--- src/rtl/prio_rr_arbiter_if.sv ---
// Request/grant bundle for prio_rr_arbiter.
//   master : requester side, drives en/mode/lock/req, observes the grant.
//   slave  : arbiter side, observes controls/requests, drives the grant.
// Signals:
//   en        evaluation enable (0 freezes the arbiter)
//   mode      0 = fixed priority (MSB highest), 1 = round-robin
//   lock      hold the current grant while its requester stays asserted
//   req       N-bit request vector
//   grant_idx binary index of the granted requester
//   grant_oh  one-hot grant, zero when no grant is active
//   valid     a grant is active
interface prio_rr_arbiter_if #(
  parameter int unsigned N = 8
);
  localparam int unsigned W = $clog2(N);

  logic         en;
  logic         mode;
  logic         lock;
  logic [N-1:0] req;
  logic [W-1:0] grant_idx;
  logic [N-1:0] grant_oh;
  logic         valid;

  modport master (
    output en, mode, lock, req,
    input  grant_idx, grant_oh, valid
  );

  modport slave (
    input  en, mode, lock, req,
    output grant_idx, grant_oh, valid
  );
endinterface

--- src/rtl/prio_rr_arbiter.sv ---
// Registered N-way arbiter: fixed priority (highest index wins) or
// round-robin (rotating pointer), selectable per cycle, with clock enable
// and grant lock. Outputs update one cycle after req is sampled.
// Ports:
//   clk    rising-edge clock
//   rst_n  asynchronous active-low reset
//   bus    prio_rr_arbiter_if.slave (en, mode, lock, req -> grant_idx,
//          grant_oh, valid)
module prio_rr_arbiter #(
  parameter int unsigned N = 8
) (
  input  logic               clk,
  input  logic               rst_n,
  prio_rr_arbiter_if.slave   bus
);
  localparam int unsigned W = $clog2(N);

  logic [W-1:0] idx_q, idx_d;
  logic [N-1:0] oh_q, oh_d;
  logic         valid_q, valid_d;
  logic [W-1:0] last_q, last_d;

  logic [W-1:0] fp_idx;
  logic [W-1:0] rr_idx;
  logic         rr_found;
  logic [W-1:0] win_idx;
  logic         hold;

  // (base + off) mod N without a divider; off is at most N.
  function automatic logic [W-1:0] wrap_add(input logic [W-1:0] base,
                                            input int unsigned off);
    int unsigned s;
    s = 32'(base) + off;
    if (s >= N) s = s - N;
    return W'(s);
  endfunction

  // Fixed priority: the last set bit seen while scanning upward is the highest.
  always_comb begin
    fp_idx = '0;
    for (int unsigned i = 0; i < N; i++) begin
      if (bus.req[i]) fp_idx = W'(i);
    end
  end

  // Round-robin: scan from last+1 around to last itself; first hit wins.
  always_comb begin
    rr_idx   = '0;
    rr_found = 1'b0;
    for (int unsigned off = 1; off <= N; off++) begin
      if (!rr_found && bus.req[wrap_add(last_q, off)]) begin
        rr_found = 1'b1;
        rr_idx   = wrap_add(last_q, off);
      end
    end
  end

  assign hold    = bus.lock && valid_q && bus.req[idx_q];
  assign win_idx = bus.mode ? rr_idx : fp_idx;

  always_comb begin
    idx_d   = idx_q;
    oh_d    = oh_q;
    valid_d = valid_q;
    last_d  = last_q;
    if (bus.en && !hold) begin
      if (bus.req == '0) begin
        idx_d   = '0;
        oh_d    = '0;
        valid_d = 1'b0;
      end else begin
        idx_d   = win_idx;
        oh_d    = N'(1) << win_idx;
        valid_d = 1'b1;
        if (bus.mode) last_d = win_idx;
      end
    end
  end

  // last resets to N-1 so the first round-robin search begins at index 0.
  always_ff @(posedge clk or negedge rst_n) begin
    if (!rst_n) begin
      idx_q   <= '0;
      oh_q    <= '0;
      valid_q <= 1'b0;
      last_q  <= W'(N - 1);
    end else begin
      idx_q   <= idx_d;
      oh_q    <= oh_d;
      valid_q <= valid_d;
      last_q  <= last_d;
    end
  end

  assign bus.grant_idx = idx_q;
  assign bus.grant_oh  = oh_q;
  assign bus.valid     = valid_q;
endmodule

--- src/flat_wrapper.sv ---
// flat-port wrapper written by rule: the top's interface ports become plain ports
module prio_rr_arbiter_flat 
#(
  parameter int unsigned N = 8
)
  (clk, rst_n, bus_en, bus_mode, bus_lock, bus_req, bus_grant_idx, bus_grant_oh, bus_valid);
  prio_rr_arbiter_if #(.N(N)) bus_i ();
  input  logic clk;
  input  logic rst_n;
  input wire logic [$bits(bus_i.en)-1:0] bus_en;
  input wire logic [$bits(bus_i.mode)-1:0] bus_mode;
  input wire logic [$bits(bus_i.lock)-1:0] bus_lock;
  input wire logic [$bits(bus_i.req)-1:0] bus_req;
  output wire logic [$bits(bus_i.grant_idx)-1:0] bus_grant_idx;
  output wire logic [$bits(bus_i.grant_oh)-1:0] bus_grant_oh;
  output wire logic [$bits(bus_i.valid)-1:0] bus_valid;
  assign bus_i.en = bus_en;
  assign bus_i.mode = bus_mode;
  assign bus_i.lock = bus_lock;
  assign bus_i.req = bus_req;
  assign bus_grant_idx = bus_i.grant_idx;
  assign bus_grant_oh = bus_i.grant_oh;
  assign bus_valid = bus_i.valid;
  prio_rr_arbiter #(.N(N)) u_core (.clk(clk), .rst_n(rst_n), .bus(bus_i));
endmodule
--- config.mk ---
export PLATFORM = ihp-sg13g2
export DESIGN_NAME = prio_rr_arbiter_flat
export DESIGN_NICKNAME = d
export VERILOG_FILES = /design/src/rtl/prio_rr_arbiter_if.sv /design/src/rtl/prio_rr_arbiter.sv /design/src/flat_wrapper.sv
export SDC_FILE = /design/constraint.sdc
export NUM_CORES = 1
export LEC_CHECK = 0
export BUFFER_PORTS_ARGS = -buffer_cell sg13g2_buf_4
export CORE_MARGIN = 18
export CORE_UTILIZATION = 55
export CTS_BUF_LIST = sg13g2_buf_16
export DETAILED_ROUTE_END_ITERATION = 16
export GPL_TIMING_DRIVEN = 0
export PLACE_DENSITY = 0.77
export SLEW_MARGIN = 40
export SYNTH_ARGS = -nofsm -noshare
export SYNTH_HDL_FRONTEND = slang
export SYNTH_SLANG_ARGS = --single-unit
--- constraint.sdc ---
create_clock -name clk -period 2.47 [get_ports clk]
set_input_delay 0.1235 -clock clk [delete_from_list [all_inputs] [get_ports clk]]
set_output_delay 0.1235 -clock clk [all_outputs]
set_load 0.005 [all_outputs]
--- ihp-sg13g2_excerpts/config.mk ---
# From ihp-sg13g2/config.mk (excerpt)
# A value set with ?= is a default, which the design's own settings replace.
export DONT_USE_CELLS += \
sg13g2_lgcp_1 \
sg13g2_sighold \
sg13g2_slgcp_1 \
sg13g2_dfrbp_2
export IO_PLACER_V ?= Metal2
export IO_PLACER_H ?= Metal3
export CORE_MARGIN ?= 17.5
export PLACE_DENSITY ?= 0.65
export MIN_ROUTING_LAYER    ?= Metal2
export MAX_ROUTING_LAYER    ?= Metal5
--- ihp-sg13g2_excerpts/tech.lef ---
# From ihp-sg13g2/lef/sg13g2_tech.lef (excerpt)
LAYER Metal2
  TYPE ROUTING ;
  DIRECTION VERTICAL ;
  PITCH 0.48 ;
  WIDTH 0.20 ;
END Metal2
LAYER Metal3
  TYPE ROUTING ;
  DIRECTION HORIZONTAL ;
  PITCH 0.42 ;
  WIDTH 0.20 ;
END Metal3
LAYER Metal4
  TYPE ROUTING ;
  DIRECTION VERTICAL ;
  PITCH 0.48 ;
  WIDTH 0.20 ;
END Metal4
LAYER Metal5
  TYPE ROUTING ;
  DIRECTION HORIZONTAL ;
  PITCH 0.42 ;
  WIDTH 0.20 ;
END Metal5
# From ihp-sg13g2/lef/sg13g2_stdcell.lef (excerpt)
SITE CoreSite
  CLASS CORE ;
  SIZE 0.48 BY 3.78 ;
END CoreSite
--- ihp-sg13g2_excerpts/setRC.tcl ---
# From ihp-sg13g2/setRC.tcl (excerpt)
# Resistance in kohm and capacitance in pF, per um of wire. Final timing uses extracted values instead.
set_layer_rc -layer Metal2 -resistance 2.53519E-03 -capacitance 1.69121E-04
set_layer_rc -layer Metal3 -resistance 1.54329E-03 -capacitance 1.82832E-04
set_layer_rc -layer Metal4 -resistance 6.31424E-04 -capacitance 1.66454E-04
set_layer_rc -layer Metal5 -resistance 6.84051E-04 -capacitance 8.57431E-05
set_wire_rc -signal -resistance 2.07259E-03 -capacitance 1.73072E-04
set_wire_rc -clock -resistance 2.48603E-03 -capacitance 1.44812E-04
--- ihp-sg13g2_excerpts/cells.lib ---
/* Excerpt of the cell library that the flow read, with its values unchanged. Cells: for some kinds
   of gate, the type with the most total area after synthesis of run 1. Some cells of the worst
   setup path after synthesis of run 1 are included. Some of that path's arcs have their delay
   table, in full. Further tables are examples, with their first few index points only. Other cells,
   attributes and tables are omitted. */
/* ihp-sg13g2/lib/sg13g2_stdcell_typ_1p20V_25C.lib */
library (sg13g2_stdcell_typ_1p20V_25C) {
  delay_model : table_lookup;
  capacitive_load_unit (1,pf);
  leakage_power_unit : "1pW";
  time_unit : "1ns";
  voltage_unit : "1V";
  nom_temperature : 25;
  nom_voltage : 1.2;
  operating_conditions (sg13g2_stdcell_typ_1p20V_25C) {
    process : 1;
    temperature : 25;
    voltage : 1.2;
  }
  power_lut_template (POWER_7x7ds1) {
    variable_1 : input_transition_time;
    variable_2 : total_output_net_capacitance;
  }
  lu_table_template (TIMING_DELAY_7x7ds1) {
    variable_1 : input_net_transition;
    variable_2 : total_output_net_capacitance;
  }
  power_lut_template (passive_POWER_7x1ds1) {
    variable_1 : input_transition_time;
  }
  cell (sg13g2_buf_16) {
    area : 45.36;
    pin (X) {
      direction : "output";
      function : "A";
      timing () {
        related_pin : "A";
        timing_sense : positive_unate;
        timing_type : combinational;
        cell_rise (TIMING_DELAY_7x7ds1) {
          index_1 ("0.0186, 0.0966, 0.174, 0.3294, 0.6408, 1.263, 2.5074");
          index_2 ("0.001, 0.3744, 0.624, 1.0368, 1.728, 2.88, 4.8");
          values ( \
            "0.0559696, 0.129942, 0.174003, 0.246122, 0.366899, 0.567565, 0.901839", \
            "0.09361, 0.168776, 0.212744, 0.284899, 0.405533, 0.606663, 0.940961", \
            "0.118026, 0.195208, 0.238981, 0.311206, 0.431669, 0.632459, 0.966917", \
            "0.153532, 0.234971, 0.278392, 0.350112, 0.470125, 0.670778, 1.00496", \
            "0.20233, 0.294003, 0.336776, 0.408536, 0.527923, 0.72739, 1.06152", \
            "0.267844, 0.375442, 0.419163, 0.490642, 0.60992, 0.808407, 1.14129", \
            "0.357741, 0.487835, 0.534002, 0.609052, 0.728364, 0.926306, 1.25873" \
          );
        }
      }
    }
    pin (A) {
      direction : "input";
      capacitance : 0.0170499;
      rise_capacitance : 0.0173358;
      fall_capacitance : 0.016764;
    }
  }
  cell (sg13g2_dfrbpq_1) {
    area : 48.9888;
    cell_leakage_power : 510.516;
    pin (Q) {
      direction : "output";
      function : "IQ";
    }
    pin (CLK) {
      direction : "input";
      capacitance : 0.00276968;
      rise_capacitance : 0.00296935;
      fall_capacitance : 0.00253673;
      internal_power () {
        rise_power (passive_POWER_7x1ds1) {
          index_1 ("0.0186, 0.0966");
          values ( \
            "0.0110468, 0.0106605" \
          );
        }
      }
    }
    pin (D) {
      direction : "input";
      capacitance : 0.00141962;
      rise_capacitance : 0.00140953;
      fall_capacitance : 0.00142972;
    }
    pin (RESET_B) {
      direction : "input";
      capacitance : 0.00508666;
      rise_capacitance : 0.00509659;
      fall_capacitance : 0.00507838;
    }
    ff (IQ,IQN) {
      clear : "RESET_B'";
      clocked_on : "CLK";
      next_state : "D";
    }
  }
  cell (sg13g2_mux4_1) {
    area : 38.1024;
    cell_leakage_power : 464.975;
    pin (X) {
      direction : "output";
      function : "(A0*(!S0*!S1))+(A1*(S0*!S1))+(A2*(!S0*S1))+(A3*(S0*S1))";
      timing () {
        related_pin : "A0";
        timing_sense : positive_unate;
        timing_type : combinational;
        cell_fall (TIMING_DELAY_7x7ds1) {
          index_1 ("0.0186, 0.0966, 0.174, 0.3294, 0.6408, 1.263, 2.5074");
          index_2 ("0.001, 0.0234, 0.039, 0.0648, 0.108, 0.18, 0.3");
          values ( \
            "0.160107, 0.239196, 0.27888, 0.338862, 0.435718, 0.595361, 0.860521", \
            "0.191998, 0.271473, 0.310727, 0.371028, 0.467848, 0.627889, 0.89278", \
            "0.216852, 0.296916, 0.336302, 0.396654, 0.493608, 0.653345, 0.920447", \
            "0.257202, 0.339716, 0.37964, 0.440488, 0.537758, 0.697489, 0.962998", \
            "0.316184, 0.404079, 0.445711, 0.507291, 0.604985, 0.765144, 1.03061", \
            "0.394519, 0.49329, 0.537469, 0.601333, 0.699728, 0.859713, 1.12546", \
            "0.494955, 0.611746, 0.660329, 0.728932, 0.831233, 0.99216, 1.25803" \
          );
        }
      }
      internal_power () {
        related_pin : "S1";
        rise_power (POWER_7x7ds1) {
          index_1 ("0.0186, 0.0966");
          index_2 ("0.001, 0.0234, 0.039");
          values ( \
            "0.00743647, 0.00773567, 0.00778137", \
            "0.00772987, 0.00809227, 0.00811607" \
          );
        }
      }
    }
    pin (A0) {
      direction : "input";
      capacitance : 0.0027824;
      rise_capacitance : 0.00282588;
      fall_capacitance : 0.00273892;
    }
    pin (A1) {
      direction : "input";
      capacitance : 0.00275974;
      rise_capacitance : 0.00280055;
      fall_capacitance : 0.00271894;
    }
    pin (A2) {
      direction : "input";
      capacitance : 0.00278105;
      rise_capacitance : 0.0028228;
      fall_capacitance : 0.0027393;
    }
    pin (A3) {
      direction : "input";
      capacitance : 0.00284281;
      rise_capacitance : 0.00288339;
      fall_capacitance : 0.00280222;
    }
    pin (S0) {
      direction : "input";
      capacitance : 0.00824878;
      rise_capacitance : 0.00983066;
      fall_capacitance : 0.0066669;
    }
    pin (S1) {
      direction : "input";
      capacitance : 0.00501805;
      rise_capacitance : 0.0050733;
      fall_capacitance : 0.0049628;
    }
  }
  cell (sg13g2_o21ai_1) {
    area : 9.072;
    cell_leakage_power : 126.64;
    pin (Y) {
      direction : "output";
      function : "!((A1+A2)*B1)";
      timing () {
        related_pin : "A2";
        timing_sense : negative_unate;
        timing_type : combinational;
        cell_rise (TIMING_DELAY_7x7ds1) {
          index_1 ("0.0186, 0.0966, 0.174, 0.3294, 0.6408, 1.263, 2.5074");
          index_2 ("0.001, 0.0234, 0.039, 0.0648, 0.108, 0.18, 0.3");
          values ( \
            "0.0584838, 0.216364, 0.323736, 0.501108, 0.797254, 1.29094, 2.11355", \
            "0.0878974, 0.251992, 0.359716, 0.537206, 0.834034, 1.32767, 2.1505", \
            "0.108542, 0.286795, 0.394957, 0.572486, 0.869307, 1.3633, 2.186", \
            "0.138326, 0.351492, 0.466028, 0.646014, 0.942668, 1.43697, 2.25916", \
            "0.182284, 0.454787, 0.590403, 0.787454, 1.09313, 1.58775, 2.4096", \
            "0.246029, 0.602823, 0.773941, 1.01491, 1.36082, 1.8818, 2.7062", \
            "0.341258, 0.812032, 1.03885, 1.34698, 1.78162, 2.39048, 3.28783" \
          );
        }
      }
    }
    pin (A1) {
      direction : "input";
      capacitance : 0.00337155;
      rise_capacitance : 0.00346418;
      fall_capacitance : 0.00327892;
    }
    pin (A2) {
      direction : "input";
      capacitance : 0.0033406;
      rise_capacitance : 0.00352754;
      fall_capacitance : 0.00315366;
    }
    pin (B1) {
      direction : "input";
      capacitance : 0.00320963;
      rise_capacitance : 0.00329962;
      fall_capacitance : 0.00311964;
    }
  }
}
=== Yosys cells after proc, flatten, opt, wreduce, memory -nomap -nowiden ===
Cells that the tools add are included.

* Register bits: 15
* Latch bits: 0
* RAM bits: 0
* Bits in read-only memories: 0
* Input bits: 13
* Output and inout port bits: 12
* Word-level logic and storage cells: 111
* Memories kept: 0

* Add/subtract/negate cells: 16
* Multiply operators: 0
* Div/mod/pow operators: 0
* Magnitude comparators: 17
* Eq/ne operators: 0
* Shift operators: 1
* Muxes and demuxes: 52
* Bitwise logic cells: 1
* Reductions and logical operators: 20

{| class="wikitable"
|+ Operators with widths
! kind !! number
|-
| $mux 3 || 24
|-
| $lt 3x4->1 const B || 9
|-
| $ge 4x4->1 const B || 7
|-
| $bmux 1 s3 || 9
|-
| $sub 3x1->3 const B || 8
|-
| $mux 1 || 18
|-
| $add 3x3->4 const B || 4
|-
| $logic_and 1x1->1 || 10
|-
| $add 3x2->4 const B || 2
|-
| $logic_not 1->1 || 8
|-
| $logic_not 8->1 || 1
|-
| $mux 8 || 1
|-
| $shl 1x3->8 const A || 1
|-
| $add 3x4->5 const B || 1
|-
| $ge 5x4->1 const B || 1
|-
| $add 3x1->4 const B || 1
|-
| $reduce_and 3->1 || 1
|-
| $not 1->1 || 1
|}

=== Longest topological paths before layout ===
Gate-level depths: netlist of run 1.

* Depth in word-level cells: 30
* Mapped depth: 10
* Mapped depth without buffers: 8

=== Worst setup path after synthesis of run 1 ===
OpenSTA, ideal clock, no wires.

* Path kind: register to register
* Start point: reg u_core.last_q[0]
* End point: reg u_core.oh_q[5] (netlist: u_core.bus.grant_oh[5])
* Library setup time: 0.131 ns
* Arrival: 1.607 ns
* Data required time: 2.339 ns
* Slack: 0.732 ns
* Stages on the path, launching flop included: 10
* Path buffers: 1
* Period minus slack after synthesis: 1.738 ns
* Cells stage by stage: dfrbpq_1 buf_16 mux2_2 mux4_1 or2_1 o21ai_1 a221oi_1 a221oi_1 nand3_1 o21ai_1

* Cells in the longest elaborated chain, start to end: 30
* Elaborated cells on any way between the ends: 80
* Those cells by class: 16 x add/sub; 8 x order compare; 1 x shift; 41 x mux; 14 x reduce/logical

{| class="wikitable"
|+ RTL lines
! item !! RTL line !! text
|-
| start: declaration || prio_rr_arbiter.sv:21 || <nowiki>logic [W-1:0] last_q, last_d;</nowiki>
|-
| start signal: assignment || prio_rr_arbiter.sv:86 || <nowiki>last_q <= W'(N - 1);</nowiki>
|-
| start signal: assignment || prio_rr_arbiter.sv:91 || <nowiki>last_q <= last_d;</nowiki>
|-
| $add 3x1->4 || prio_rr_arbiter.sv:33 || <nowiki>s = 32'(base) + off;</nowiki>
|-
| $ge 4x4->1 / $sub 3x1->3 (equally long branches) || prio_rr_arbiter.sv:34 || <nowiki>if (s >= N) s = s - N;</nowiki>
|-
| $mux 3 || prio_rr_arbiter.sv:34 ||
|-
| $bmux 1 s3 || prio_rr_arbiter.sv:51 || <nowiki>if (!rr_found && bus.req[wrap_add(last_q, off)]) begin</nowiki>
|-
| $mux 1 (implied by the code) || prio_rr_arbiter.sv:51 ||
|-
| $mux 1 || prio_rr_arbiter.sv:51 ||
|-
| $logic_not 1->1 || prio_rr_arbiter.sv:51 ||
|-
| $logic_and 1x1->1 || prio_rr_arbiter.sv:51 ||
|-
| [... 14 more ...] || - ||
|-
| $logic_and 1x1->1 || prio_rr_arbiter.sv:51 ||
|-
| $mux 1 || prio_rr_arbiter.sv:51 ||
|-
| $logic_not 1->1 || prio_rr_arbiter.sv:51 ||
|-
| $logic_and 1x1->1 || prio_rr_arbiter.sv:51 ||
|-
| $mux 3 * || prio_rr_arbiter.sv:51 ||
|-
| $mux 3 * || prio_rr_arbiter.sv:59 || <nowiki>assign win_idx = bus.mode ? rr_idx : fp_idx;</nowiki>
|-
| $shl 1x3->8 * || prio_rr_arbiter.sv:73 || <nowiki>oh_d = N'(1) << win_idx;</nowiki>
|-
| $mux 8 * || prio_rr_arbiter.sv:67 || <nowiki>if (bus.req == '0) begin</nowiki>
|-
| end signal: assignment || prio_rr_arbiter.sv:89 || <nowiki>oh_q <= oh_d;</nowiki>
|-
| end: declaration || prio_rr_arbiter.sv:19 || <nowiki>logic [N-1:0] oh_q, oh_d;</nowiki>
|}

Mark *: on every way between the ends. The rest lies on a longest branch, timed or not. The select of a mux whose other input is x is not followed.
A chain may end at the register's enable or synchronous reset.

=== Final worst setup path of run 1 ===
* Start point: reg u_core.last_q[0]
* End point: reg u_core.oh_q[2] (netlist: u_core.bus.grant_oh[2])

The elaborated chain is that of the path after synthesis.

=== The excerpt's cells in the synthesized netlist of run 1 ===
{| class="wikitable"
|+ Cells by type
! cell type !! number !! area (um^2)
|-
| dfrbpq_1 || 15 || 734.8
|-
| mux4_1 || 10 || 381.0
|-
| o21ai_1 || 28 || 254.0
|-
| buf_16 || 1 || 45.4
|-
| types not in the excerpt (24) || 127 || 1,250.0
|-
| total || 181 || 2,665.2
|}

=== Slew, load and delay along the worst setup path after synthesis of run 1 ===
OpenSTA, ideal clock, no wires.

* Path kind: register to register
* Launch clock arrival: 0.0000 ns

{| class="wikitable"
|+ Arcs
! cell type !! pins !! edges !! input transition (ns) !! load capacitance (pF) !! cell delay (ns) !! output arrival (ns)
|-
| dfrbpq_1 || CLK -> Q || rise -> rise || 0.0000 || 0.0326 || 0.2381 || 0.2381
|-
| buf_16 || A -> X || rise -> rise || 0.1401 || 0.0482 || 0.1170 || 0.3550
|-
| mux2_2 || S -> X || rise -> fall || 0.0314 || 0.0110 || 0.1826 || 0.5376
|-
| mux4_1 || A0 -> X || fall -> fall || 0.0482 || 0.0135 || 0.2164 || 0.7540
|-
| or2_1 || A -> X || fall -> fall || 0.0705 || 0.0057 || 0.1261 || 0.8800
|-
| o21ai_1 || A1 -> Y || fall -> rise || 0.0364 || 0.0062 || 0.1096 || 0.9896
|-
| a221oi_1 || A2 -> Y || rise -> fall || 0.0985 || 0.0030 || 0.0981 || 1.0877
|-
| a221oi_1 || A2 -> Y || fall -> rise || 0.0734 || 0.0165 || 0.2786 || 1.3663
|-
| nand3_1 || A -> Y || rise -> fall || 0.2720 || 0.0063 || 0.1448 || 1.5110
|-
| o21ai_1 || A2 -> Y || fall -> rise || 0.1161 || 0.0014 || 0.0962 || 1.6072
|}

* Arrival: 1.6072 ns
* Data required time: 2.3392 ns
* Slack: 0.7320 ns

==> flow_summary.ini, run 1 <==
[worst_setup_path]
cp_slowest_cell = dfrbpq_1
crit_type = reg -> reg
worstSetupStartpointType = register
end_kind = register
r2r-end = u_core.bus.grant_oh[2]
worstPathRequired_ns = 2.46
ff2ff_setup_slack_ns = 0.23
reg2reg_depth = 10
worstPathCellList = buf_16, buf_1, mux2_2, mux4_1, nor2_1, and3_1, o21ai_1, a221oi_1, nand2_2, o21ai_1
worstPathArrival_ns = 2.23
worstPathMaxFanout = 8
cp-endpoint = u_core.bus.grant_oh[2]
crit_top_cell = o21ai_1
reg2reg_from = u_core.last_q[0]
slowest_delay_ns = 0.28
critPathLaunch = u_core.last_q[0]

[yosys]
synth_warnings = 1
netlist_area_um2 = 2670
syn_inst = 181
yosysUniqueCellTypes = 28
ys_seq_elements = 15
synth.largest_area_cell = dfrbpq_1
synth_top_area_share_pct = 27.6
synth_common_cells = o21ai_1 (28), nand2_1 (21), dfrbpq_1 (15)
synthFlopType = dfrbpq_1
ys_seq_area_share_pct = 27.6
synth_area_leaders = dfrbpq_1 (28%), mux4_1 (14%), mux2_1 (9.5%), o21ai_1 (9.5%), nand2_1 (5.7%)
avgSynthCellArea_um2 = 14.7
synth.most_common_cell = o21ai_1
synth.net_count = 194

[status]
outcome = completed

[grt]
grt_busiest_layer = Metal2
grt_pass1_wl_um = 9400
grtUsageTotal_pct = 7.60
antenna_found_initial = 0
grtUsagemetal2_pct = 19.9
grt_pass1_vias = 1509
overflow = 0
gr-usage-metal4_pct = 0.489
use_metal3_pct = 11.2
grt_max_degree = 9

[clocking]
clock-sinks = 15
numCtsBuffers = 5
cts_root_buf = buf_16
cts_htree_levels = 2
clock_path_buffers = 2
clock_latency_ns = 0.13
cts_tree = done
clk_pin_slew_ns = 0.02

[drt]
drc = 0
wl_metal4_um = 244
dr_total_vias = 1484
metal2Wirelength_um = 3020
avgRoutedWirePerCell_um = 25.7
drt_iter0_drc = 138
metal3WireLength_um = 2420
ant_nets = 0
routed_wl_um = 5680
via_per_inst = 6.71
drt-pass1-iter-count = 4

[sta]
slew_headroom_pct = 90.6
finalCritPeriodShare_pct = 90.6
worst_pin_slew_ns = 0.236
hold_viol_final = 0
finalCriticalPeriod_ns = 2.24
drv_fanout = 0
rsz0062_at_grt = false
final-max-slew-violation-count = 0
fin_setup_tns_ns = 0
finalSetupViolations = 0
fin_worst_skew_ns = 0.00210
fmax_ghz = 0.447

[placed_design]
dp_hpwl_um = 4610
gp_congestion = 0.554
io_buffers = 21

[finish]
diodes = 0
ff_latch_area_um2 = 735
area_delta_synth_final_pct = 23.7
drive_gt1_share_pct = 16.3
multiInputGateArea_um2 = 1730
fillers = 234
layout.nets = 235

[job]
max-cap-violations = 0

[power_and_ir_drop]
p_int_mw = 1.34
power.density_nw_per_um2 = 610
switching_share_pct = 33.4
total_leakage_power_nw = 113
power.share.sequential_pct = 26.3
ir_drop_mv = 6.18
power.share.clock_pct = 19.2
switching_power_mw = 0.672
p_comb_share_pct = 54.5
p_total_mw = 2.01

[floorplan]
die_area_um2 = 11200
die_w_um = 106
dieHeight_um = 106
tapCellCount = 0
ios = 25
rows = 18
start_util_pct = 56.7
core_um2 = 4700

[min_path]
hold_class = reg -> reg
-- registers in the layout (all words and copies together) (netlist names) --
register              cells
u_core.bus.valid          1
u_core.bus.grant_oh       8
u_core.last_q             3
u_core.bus.grant_idx      3
-- layer usage --
layer | vias to the layer above | part of all wire (%)
Metal1 | 750 | -
Metal2 | 684 | 53
Metal3 | 50 | 43
Metal4 | 0 | 4.3
Metal5 | - | 0
-- critical path, delay by kind of cell (launching register included) --
| family | cells | cell delay [ns] |
|---|---|---|
| and+or+nand+nor | 3 | 0.50 |
| AOI/OAI and AO/OA | 3 | 0.46 |
| DFF | 1 | 0.28 |
| muxes | 2 | 0.54 |
| buffers and inverters | 2 | 0.32 |
-- cell usage in the layout, fill, tap and decap left out --
| cell | synthesis | routed |
|---|---|---|
| o21ai_1 | 28 | 28 |
| buf_4 | 1 | 22 |
| nand2_1 | 21 | 21 |
| buf_1 | 4 | 17 |
| dfrbpq_1 | 15 | 15 |
| mux2_1 | 14 | 14 |
| inv_1 | 12 | 13 |
| nor2_1 | 13 | 13 |
| mux4_1 | 10 | 10 |
| or2_1 | 7 | 7 |
| nand2b_1 | 7 | 7 |
| buf_16 | 1 | 6 |
| a21oi_1 | 6 | 6 |
| nor2b_1 | 5 | 5 |
| nor3_1 | 5 | 5 |
| buf_2 | 4 | 4 |
| a221oi_1 | 4 | 4 |
| a21o_1 | 4 | 4 |
| nand3_1 | 4 | 4 |
| nor4_1 | 4 | 4 |
| a22oi_1 | 3 | 3 |
| and2_1 | 2 | 2 |
| and3_1 | 2 | 2 |
| mux2_2 | 1 | 1 |
| inv_2 | 1 | 1 |
| nand2b_2 | 1 | 1 |
| or4_1 | 1 | 1 |
| nand2_2 | 1 | 1 |
-- timing repair --
| item | CTS | global route |
|---|---|---|
| setup buffers | 0 | 2 |
| endpoints found under the setup margin | 0 | 4 |
| resized for setup | 0 | 0 |
| hold buffers | 0 | 0 |
-- per-stage QoR --
step,hold slack [ns],util [%],worst slack [ns],area (um^2),std cells
finish,0.286,70.1,0.232,3300,221
floorplan,0.221,-,0.732,2670,181
global route,0.302,70.1,0.0964,3300,221
detailed placement,0.283,64.9,0.128,3050,213
CTS,0.288,69.8,0.117,3280,219
global placement,0.275,63.2,0.386,2970,202
-- how the worst min path moves through the flow --
stage	startpoint	endpoint	slack (ns)	cells after the start
2_1_floorplan	rst_n	u_core.bus.grant_idx[0]	0.22	0
3_3_place_gp	u_core.bus.grant_oh[7]	u_core.bus.grant_oh[7]	0.28	2
3_5_place_dp	u_core.bus.grant_oh[5]	u_core.bus.grant_oh[5]	0.28	2
4_1_cts	u_core.bus.grant_oh[5]	u_core.bus.grant_oh[5]	0.29	2
5_1_grt	u_core.bus.grant_oh[5]	u_core.bus.grant_oh[5]	0.30	2
6_report	u_core.bus.grant_oh[5]	u_core.bus.grant_oh[5]	0.29	2
-- cell type report --
class | count | area share (%)
plain buffers | 10 | 3.80
clock buffers | 5 | 6.88
clock inverters | 1 | 0.165
inverters | 13 | 2.20
multi-input cells | 143 | 52.6
flip-flops and latches | 15 | 22.3
repair buffers | 34 | 12.1
-- cells by family after synthesis --
kind of cell / share of synthesized area, %
buf+inv: 7.42
simple gates: 23.6
compound gates: 16.9
mux: 24.6
flops: 27.6
-- power by group through the flow --
stage / Combinational (mW) / Sequential, mW / Clock, mW
CTS: 1.07 / 0.530 / 0.389
floorplan: 0.789 / 0.520 / 0
detailed placement: 1.07 / 0.533 / 0
global placement: 1.01 / 0.527 / 0
finish: 1.10 / 0.529 / 0.385
global route: 1.19 / 0.540 / 0.402
Note: power is estimated with default switching activity, not from simulation.
==> run 2: changes to the inputs <==
Settings changed: ABC_AREA from default to 1, PLACE_DENSITY 0.77 to 0.78.
==> run 2 against run 1 <==
  * Setup slack better by 0.072 ns
  * Count of clock-buffer cells in the layout unchanged
  * Critical endpoint is now u_core.bus.grant_oh[0]
  * Largest cell class unchanged
  * Clock skew shrank 0.0015 ns
  * Sequential share of layout area grew 1.1 points
==> flow_summary.ini, run 2 <==
[clocking]
cts_setup_buffers = 0
clock_path_buffers = 2
clock-sinks = 15
cts_root_buf = buf_16
numCtsBuffers = 5
cts_resized = 0
clock_latency_ns = 0.13
cts_htree_levels = 2
clk_pin_slew_ns = 0.02
hold_buffers = 0
cts_tree = done

[grt]
grt_pass1_vias = 1599
overflow = 0
grtUsageTotal_pct = 7.37
grt_pass1_wl_um = 9030
antenna_found_initial = 0
grt_max_degree = 9

[drt]
drc = 0
metal2Wirelength_um = 2750
metal3WireLength_um = 2280
top_layer_used = Metal4
drt-pass1-iter-count = 4
ant_nets = 0
wl_metal4_um = 232
via_per_inst = 5.97
drt_iter0_drc = 141
dr_total_vias = 1558
avgRoutedWirePerCell_um = 20.1
routed_wl_um = 5260

[placed_design]
dp_hpwl_um = 4320
io_buffers = 24
gp_congestion = 0.512

[yosys]
syn_inst = 226
synth.net_count = 239
ys_seq_elements = 15
synth.largest_area_cell = dfrbpq_1
synth_common_cells = nand2_1 (69), nand3_1 (37), nor2_1 (22)
yosysUniqueCellTypes = 24
synth_warnings = 1
synth_top_area_share_pct = 29.0
netlist_area_um2 = 2530
avgSynthCellArea_um2 = 11.2
synth.most_common_cell = nand2_1
ys_seq_area_share_pct = 29.0
synth_area_leaders = dfrbpq_1 (29%), nand2_1 (20%), nand3_1 (13%), nor2_1 (6.3%), a21oi_1 (4.7%)
synthFlopType = dfrbpq_1

[sta]
fmax_ghz = 0.462
drv_fanout = 0
finalCriticalPeriod_ns = 2.17
fin_worst_skew_ns = 0.000577
fin_setup_tns_ns = 0
worst_pin_slew_ns = 0.308
finalCritPeriodShare_pct = 87.7
rsz0062_at_grt = false
hold_viol_final = 0
finalSetupViolations = 0
slew_headroom_pct = 87.7
final-max-slew-violation-count = 0

[floorplan]
rows = 17
die_w_um = 104
die_area_um2 = 10800
core_um2 = 4320
dieHeight_um = 104
start_util_pct = 58.6
ios = 25
tapCellCount = 0

[status]
outcome = completed

[min_path]
hold_class = reg -> reg

[finish]
layout.nets = 275
layout_commonest_cell = nand2_1
largest_reg_flops = 8
drive_gt1_share_pct = 17.2
diodes = 0
mostFrequentLayoutCells = nand2_1 (69), nand3_1 (37), buf_4 (26)
area_delta_synth_final_pct = 24.4
fillers = 212

[job]
max-cap-violations = 0

[worst_setup_path]
worstPathMaxFanout = 8
worstSetupStartpointType = register
worstPathRequired_ns = 2.48
worstPathArrival_ns = 2.17
crit_type = reg -> reg
end_kind = register
## run 2: cell count changes in the layout (fill, tap and decap cells not counted), sizes merged, moves of 10 or more
cell and change:
nand3 +33, buf -10, o21ai -18, mux4 -10, nor2 +11, nand2 +51, mux2 -15
## run 2: final timing paths
kind / end / startpoint / depth (start not counted) / slack [ns]
setup / recovery: u_core.bus.grant_oh[0] / u_core.last_q[1] / 16 / 0.30
hold / removal: u_core.bus.grant_oh[5] / u_core.bus.grant_oh[5] / 2 / 0.29
setup reg to reg: u_core.bus.grant_oh[0] / u_core.last_q[1] / 16 / 0.30
hold reg to reg: u_core.bus.grant_oh[5] / u_core.bus.grant_oh[5] / 2 / 0.29
max in group asynchronous: u_core.bus.grant_idx[2] / rst_n / 3 / 1.76
min in group asynchronous: u_core.last_q[0] / rst_n / 2 / 0.44
## run 2: routing by layer
metal	up-vias	track usage, %
Metal5	-	0
Metal4	0	0
Metal3	54	11.3
Metal2	690	19.2
Metal1	814	-
## run 2: cell families (layout without fill, tap and decap cells)
family	Yosys count	after routing	synth area share, %
simple gates	157	157	51.0
compound gates	23	23	8.24
xor+xnor	5	5	2.87
flops	15	15	29.0
buf+inv	26	61	8.89
## run 2: worst max-delay path, stage by stage, from the launching register on
cell	delay, ns
dfrbpq_1	0.21
buf_16	0.09
buf_1	0.16
xnor2_1	0.31
nand2_1	0.14
nand3_1	0.10
nand2_2	0.09
nor2_2	0.10
nand3_1	0.15
nor2b_2	0.08
nand3_1	0.11
nand2_1	0.06
nand2_1	0.07
nand3_1	0.09
nand2_1	0.15
nand3_1	0.09
nand2_1	0.06
## run 2: area by class of cell
| cell class | instances | area (um^2) | share of cell area [%] |
|---|---|---|---|
| plain buffers | 5 | 107 | 3.40 |
| clock buffers | 5 | 227 | 7.20 |
| clock inverters | 1 | 5.44 | 0.173 |
| inverters | 21 | 118 | 3.75 |
| multi-input cells | 185 | 1570 | 49.9 |
| flip-flops and latches | 15 | 735 | 23.3 |
| repair buffers | 29 | 385 | 12.2 |
## run 2: through the flow
step           hold slack, ns  setup WS [ns]  instances  cell area, um^2  utilization (%)
6_report                0.293          0.304        261             3150             72.9
4_1_cts                 0.294          0.317        261             3150             72.9
3_5_place_dp            0.286          0.351        255             2920             67.5
3_3_place_gp            0.287          0.619        250             2880             66.7
5_1_grt                 0.307         0.0414        261             3150             72.9
2_1_floorplan           0.221          0.833        226             2530                -
Power of run 2 is left out: the tool's default activity adds up to more than one toggle a clock period on the data nets, which glitch-free logic cannot reach.
==> run 3: changes to the inputs <==
Settings changed: CELL_PAD_IN_SITES_DETAIL_PLACEMENT from default to 0, CELL_PAD_IN_SITES_GLOBAL_PLACEMENT from default to 1, CORE_UTILIZATION 55 to 43, PLACE_DENSITY 0.78 to default, PLACE_DENSITY_LB_ADDON from default to 0.1.
==> run 3 against run 2 <==
  * Fmax is 0.15% higher
  * Non-clock buffer count stayed put
  * Die area is 18% higher
  * Utilization is 18 points lower
  * Setup slack better by 0.0032 ns
  * Global-route usage is 1.1 points lower
  * Cell count stayed put
==> flow_summary.ini, run 3 (synthesis gave the netlist of run 2 again) <==
[finish]
drive_gt1_share_pct = 17.2
diodes = 0
layout.nets = 275
layout_commonest_cell = nand2_1
largest_reg_flops = 8
mostFrequentLayoutCells = nand2_1 (69), nand3_1 (37), buf_4 (26)
area_delta_synth_final_pct = 24.4

[min_path]
worstHoldStart = u_core.bus.grant_oh[6]
min_to = u_core.bus.grant_oh[6]
whs_path_depth = 2
hold_class = reg -> reg

[clocking]
cts_resized = 0
cts_root_buf = buf_16
cts_htree_levels = 2
clock-sinks = 15
numCtsBuffers = 5
clock_latency_ns = 0.13
clk_pin_slew_ns = 0.02
cts_setup_buffers = 0
clock_path_buffers = 2
cts_tree = done
hold_buffers = 0

[grt]
overflow = 0
grt_pass1_wl_um = 8800
antenna_found_initial = 0
grtUsageTotal_pct = 6.30
grt_pass1_vias = 1510
grt_max_degree = 9

[sta]
rsz0062_at_grt = false
final-max-slew-violation-count = 0
fin_setup_tns_ns = 0
fmax_ghz = 0.462
hold_viol_final = 0
finalCriticalPeriod_ns = 2.16
fin_worst_skew_ns = 0.00121
finalSetupViolations = 0
drv_fanout = 0
finalCritPeriodShare_pct = 87.6
slew_headroom_pct = 87.1
worst_pin_slew_ns = 0.323

[drt]
drt-pass1-iter-count = 4
ant_nets = 0
avgRoutedWirePerCell_um = 19.9
dr_total_vias = 1474
via_per_inst = 5.65
drt_iter0_drc = 90
routed_wl_um = 5180
drc = 0

[worst_setup_path]
worstPathMaxFanout = 8
r2r-end = u_core.bus.grant_oh[4]
ff2ff_setup_slack_ns = 0.31
worstPathRequired_ns = 2.48
worstPathArrival_ns = 2.17
end_kind = register
worstSetupStartpointType = register
crit_type = reg -> reg
reg2reg_from = u_core.last_q[1]
reg2reg_depth = 16

[floorplan]
ios = 25
core_um2 = 5770
dieHeight_um = 113
tapCellCount = 0
start_util_pct = 43.9
die_w_um = 113
die_area_um2 = 12700
rows = 20

[placed_design]
dp_hpwl_um = 4350
gp_congestion = 0.470
io_buffers = 24

[job]
max-cap-violations = 0

[status]
outcome = completed
## run 3: metal layers
metal | vias up | wire, um | global-route usage (%) | share of wire, %
Metal3 | 23 | 2030 | 9.06 | 39
Metal5 | - | 0 | 0 | 0
Metal4 | 0 | 105 | 0.115 | 2.0
Metal2 | 641 | 3050 | 17.1 | 59
Metal1 | 810 | - | - | -
## run 3: worst max path at each step
stage                          start                      to  slack [ns]  depth (start not counted)
detailed placement  u_core.last_q[1]  u_core.bus.grant_oh[5]        0.31                         16
global placement    u_core.last_q[1]  u_core.bus.grant_oh[5]        0.52                         15
finish              u_core.last_q[1]  u_core.bus.grant_oh[4]        0.31                         16
floorplan           u_core.last_q[1]  u_core.bus.grant_oh[5]        0.83                         15
global route        u_core.last_q[1]  u_core.bus.grant_oh[0]        0.02                         16
CTS                 u_core.last_q[1]  u_core.bus.grant_oh[5]        0.30                         16
## run 3: area by class of cell
cell class / instances / area (um^2)
fillers: 356 / 2620
multi-input cells: 185 / 1570
flip-flops and latches: 15 / 735
repair buffers: 29 / 385
clock buffers: 5 / 227
inverters: 21 / 118
plain buffers: 5 / 107
clock inverters: 1 / 5.44
## run 3: stage by stage
| stage | cell area (um^2) | setup WS, ns | instances | utilization (%) | hold WS [ns] |
|---|---|---|---|---|---|
| 3_5_place_dp | 2920 | 0.308 | 255 | 50.5 | 0.288 |
| 6_report | 3150 | 0.307 | 261 | 54.6 | 0.291 |
| 4_1_cts | 3150 | 0.299 | 261 | 54.6 | 0.294 |
| 2_1_floorplan | 2530 | 0.833 | 226 | - | 0.221 |
| 3_3_place_gp | 2880 | 0.517 | 250 | 49.9 | 0.288 |
| 5_1_grt | 3150 | 0.0193 | 261 | 54.6 | 0.307 |
## run 3: worst max-delay path, stage by stage, from the launching register on
cell and delay, ns:
dfrbpq_1 0.21, buf_16 0.09, buf_1 0.16, xnor2_1 0.32, nand2_1 0.14, nand3_1 0.10, nand2_2 0.09, nor2_2 0.10
nand3_1 0.15, nor2b_2 0.08, nand3_1 0.11, nand2_1 0.05, nand2_1 0.07, nand3_1 0.09, nand2_1 0.16, nand3_1 0.09
nand2_1 0.05
Power of run 3 is left out for the same reason.
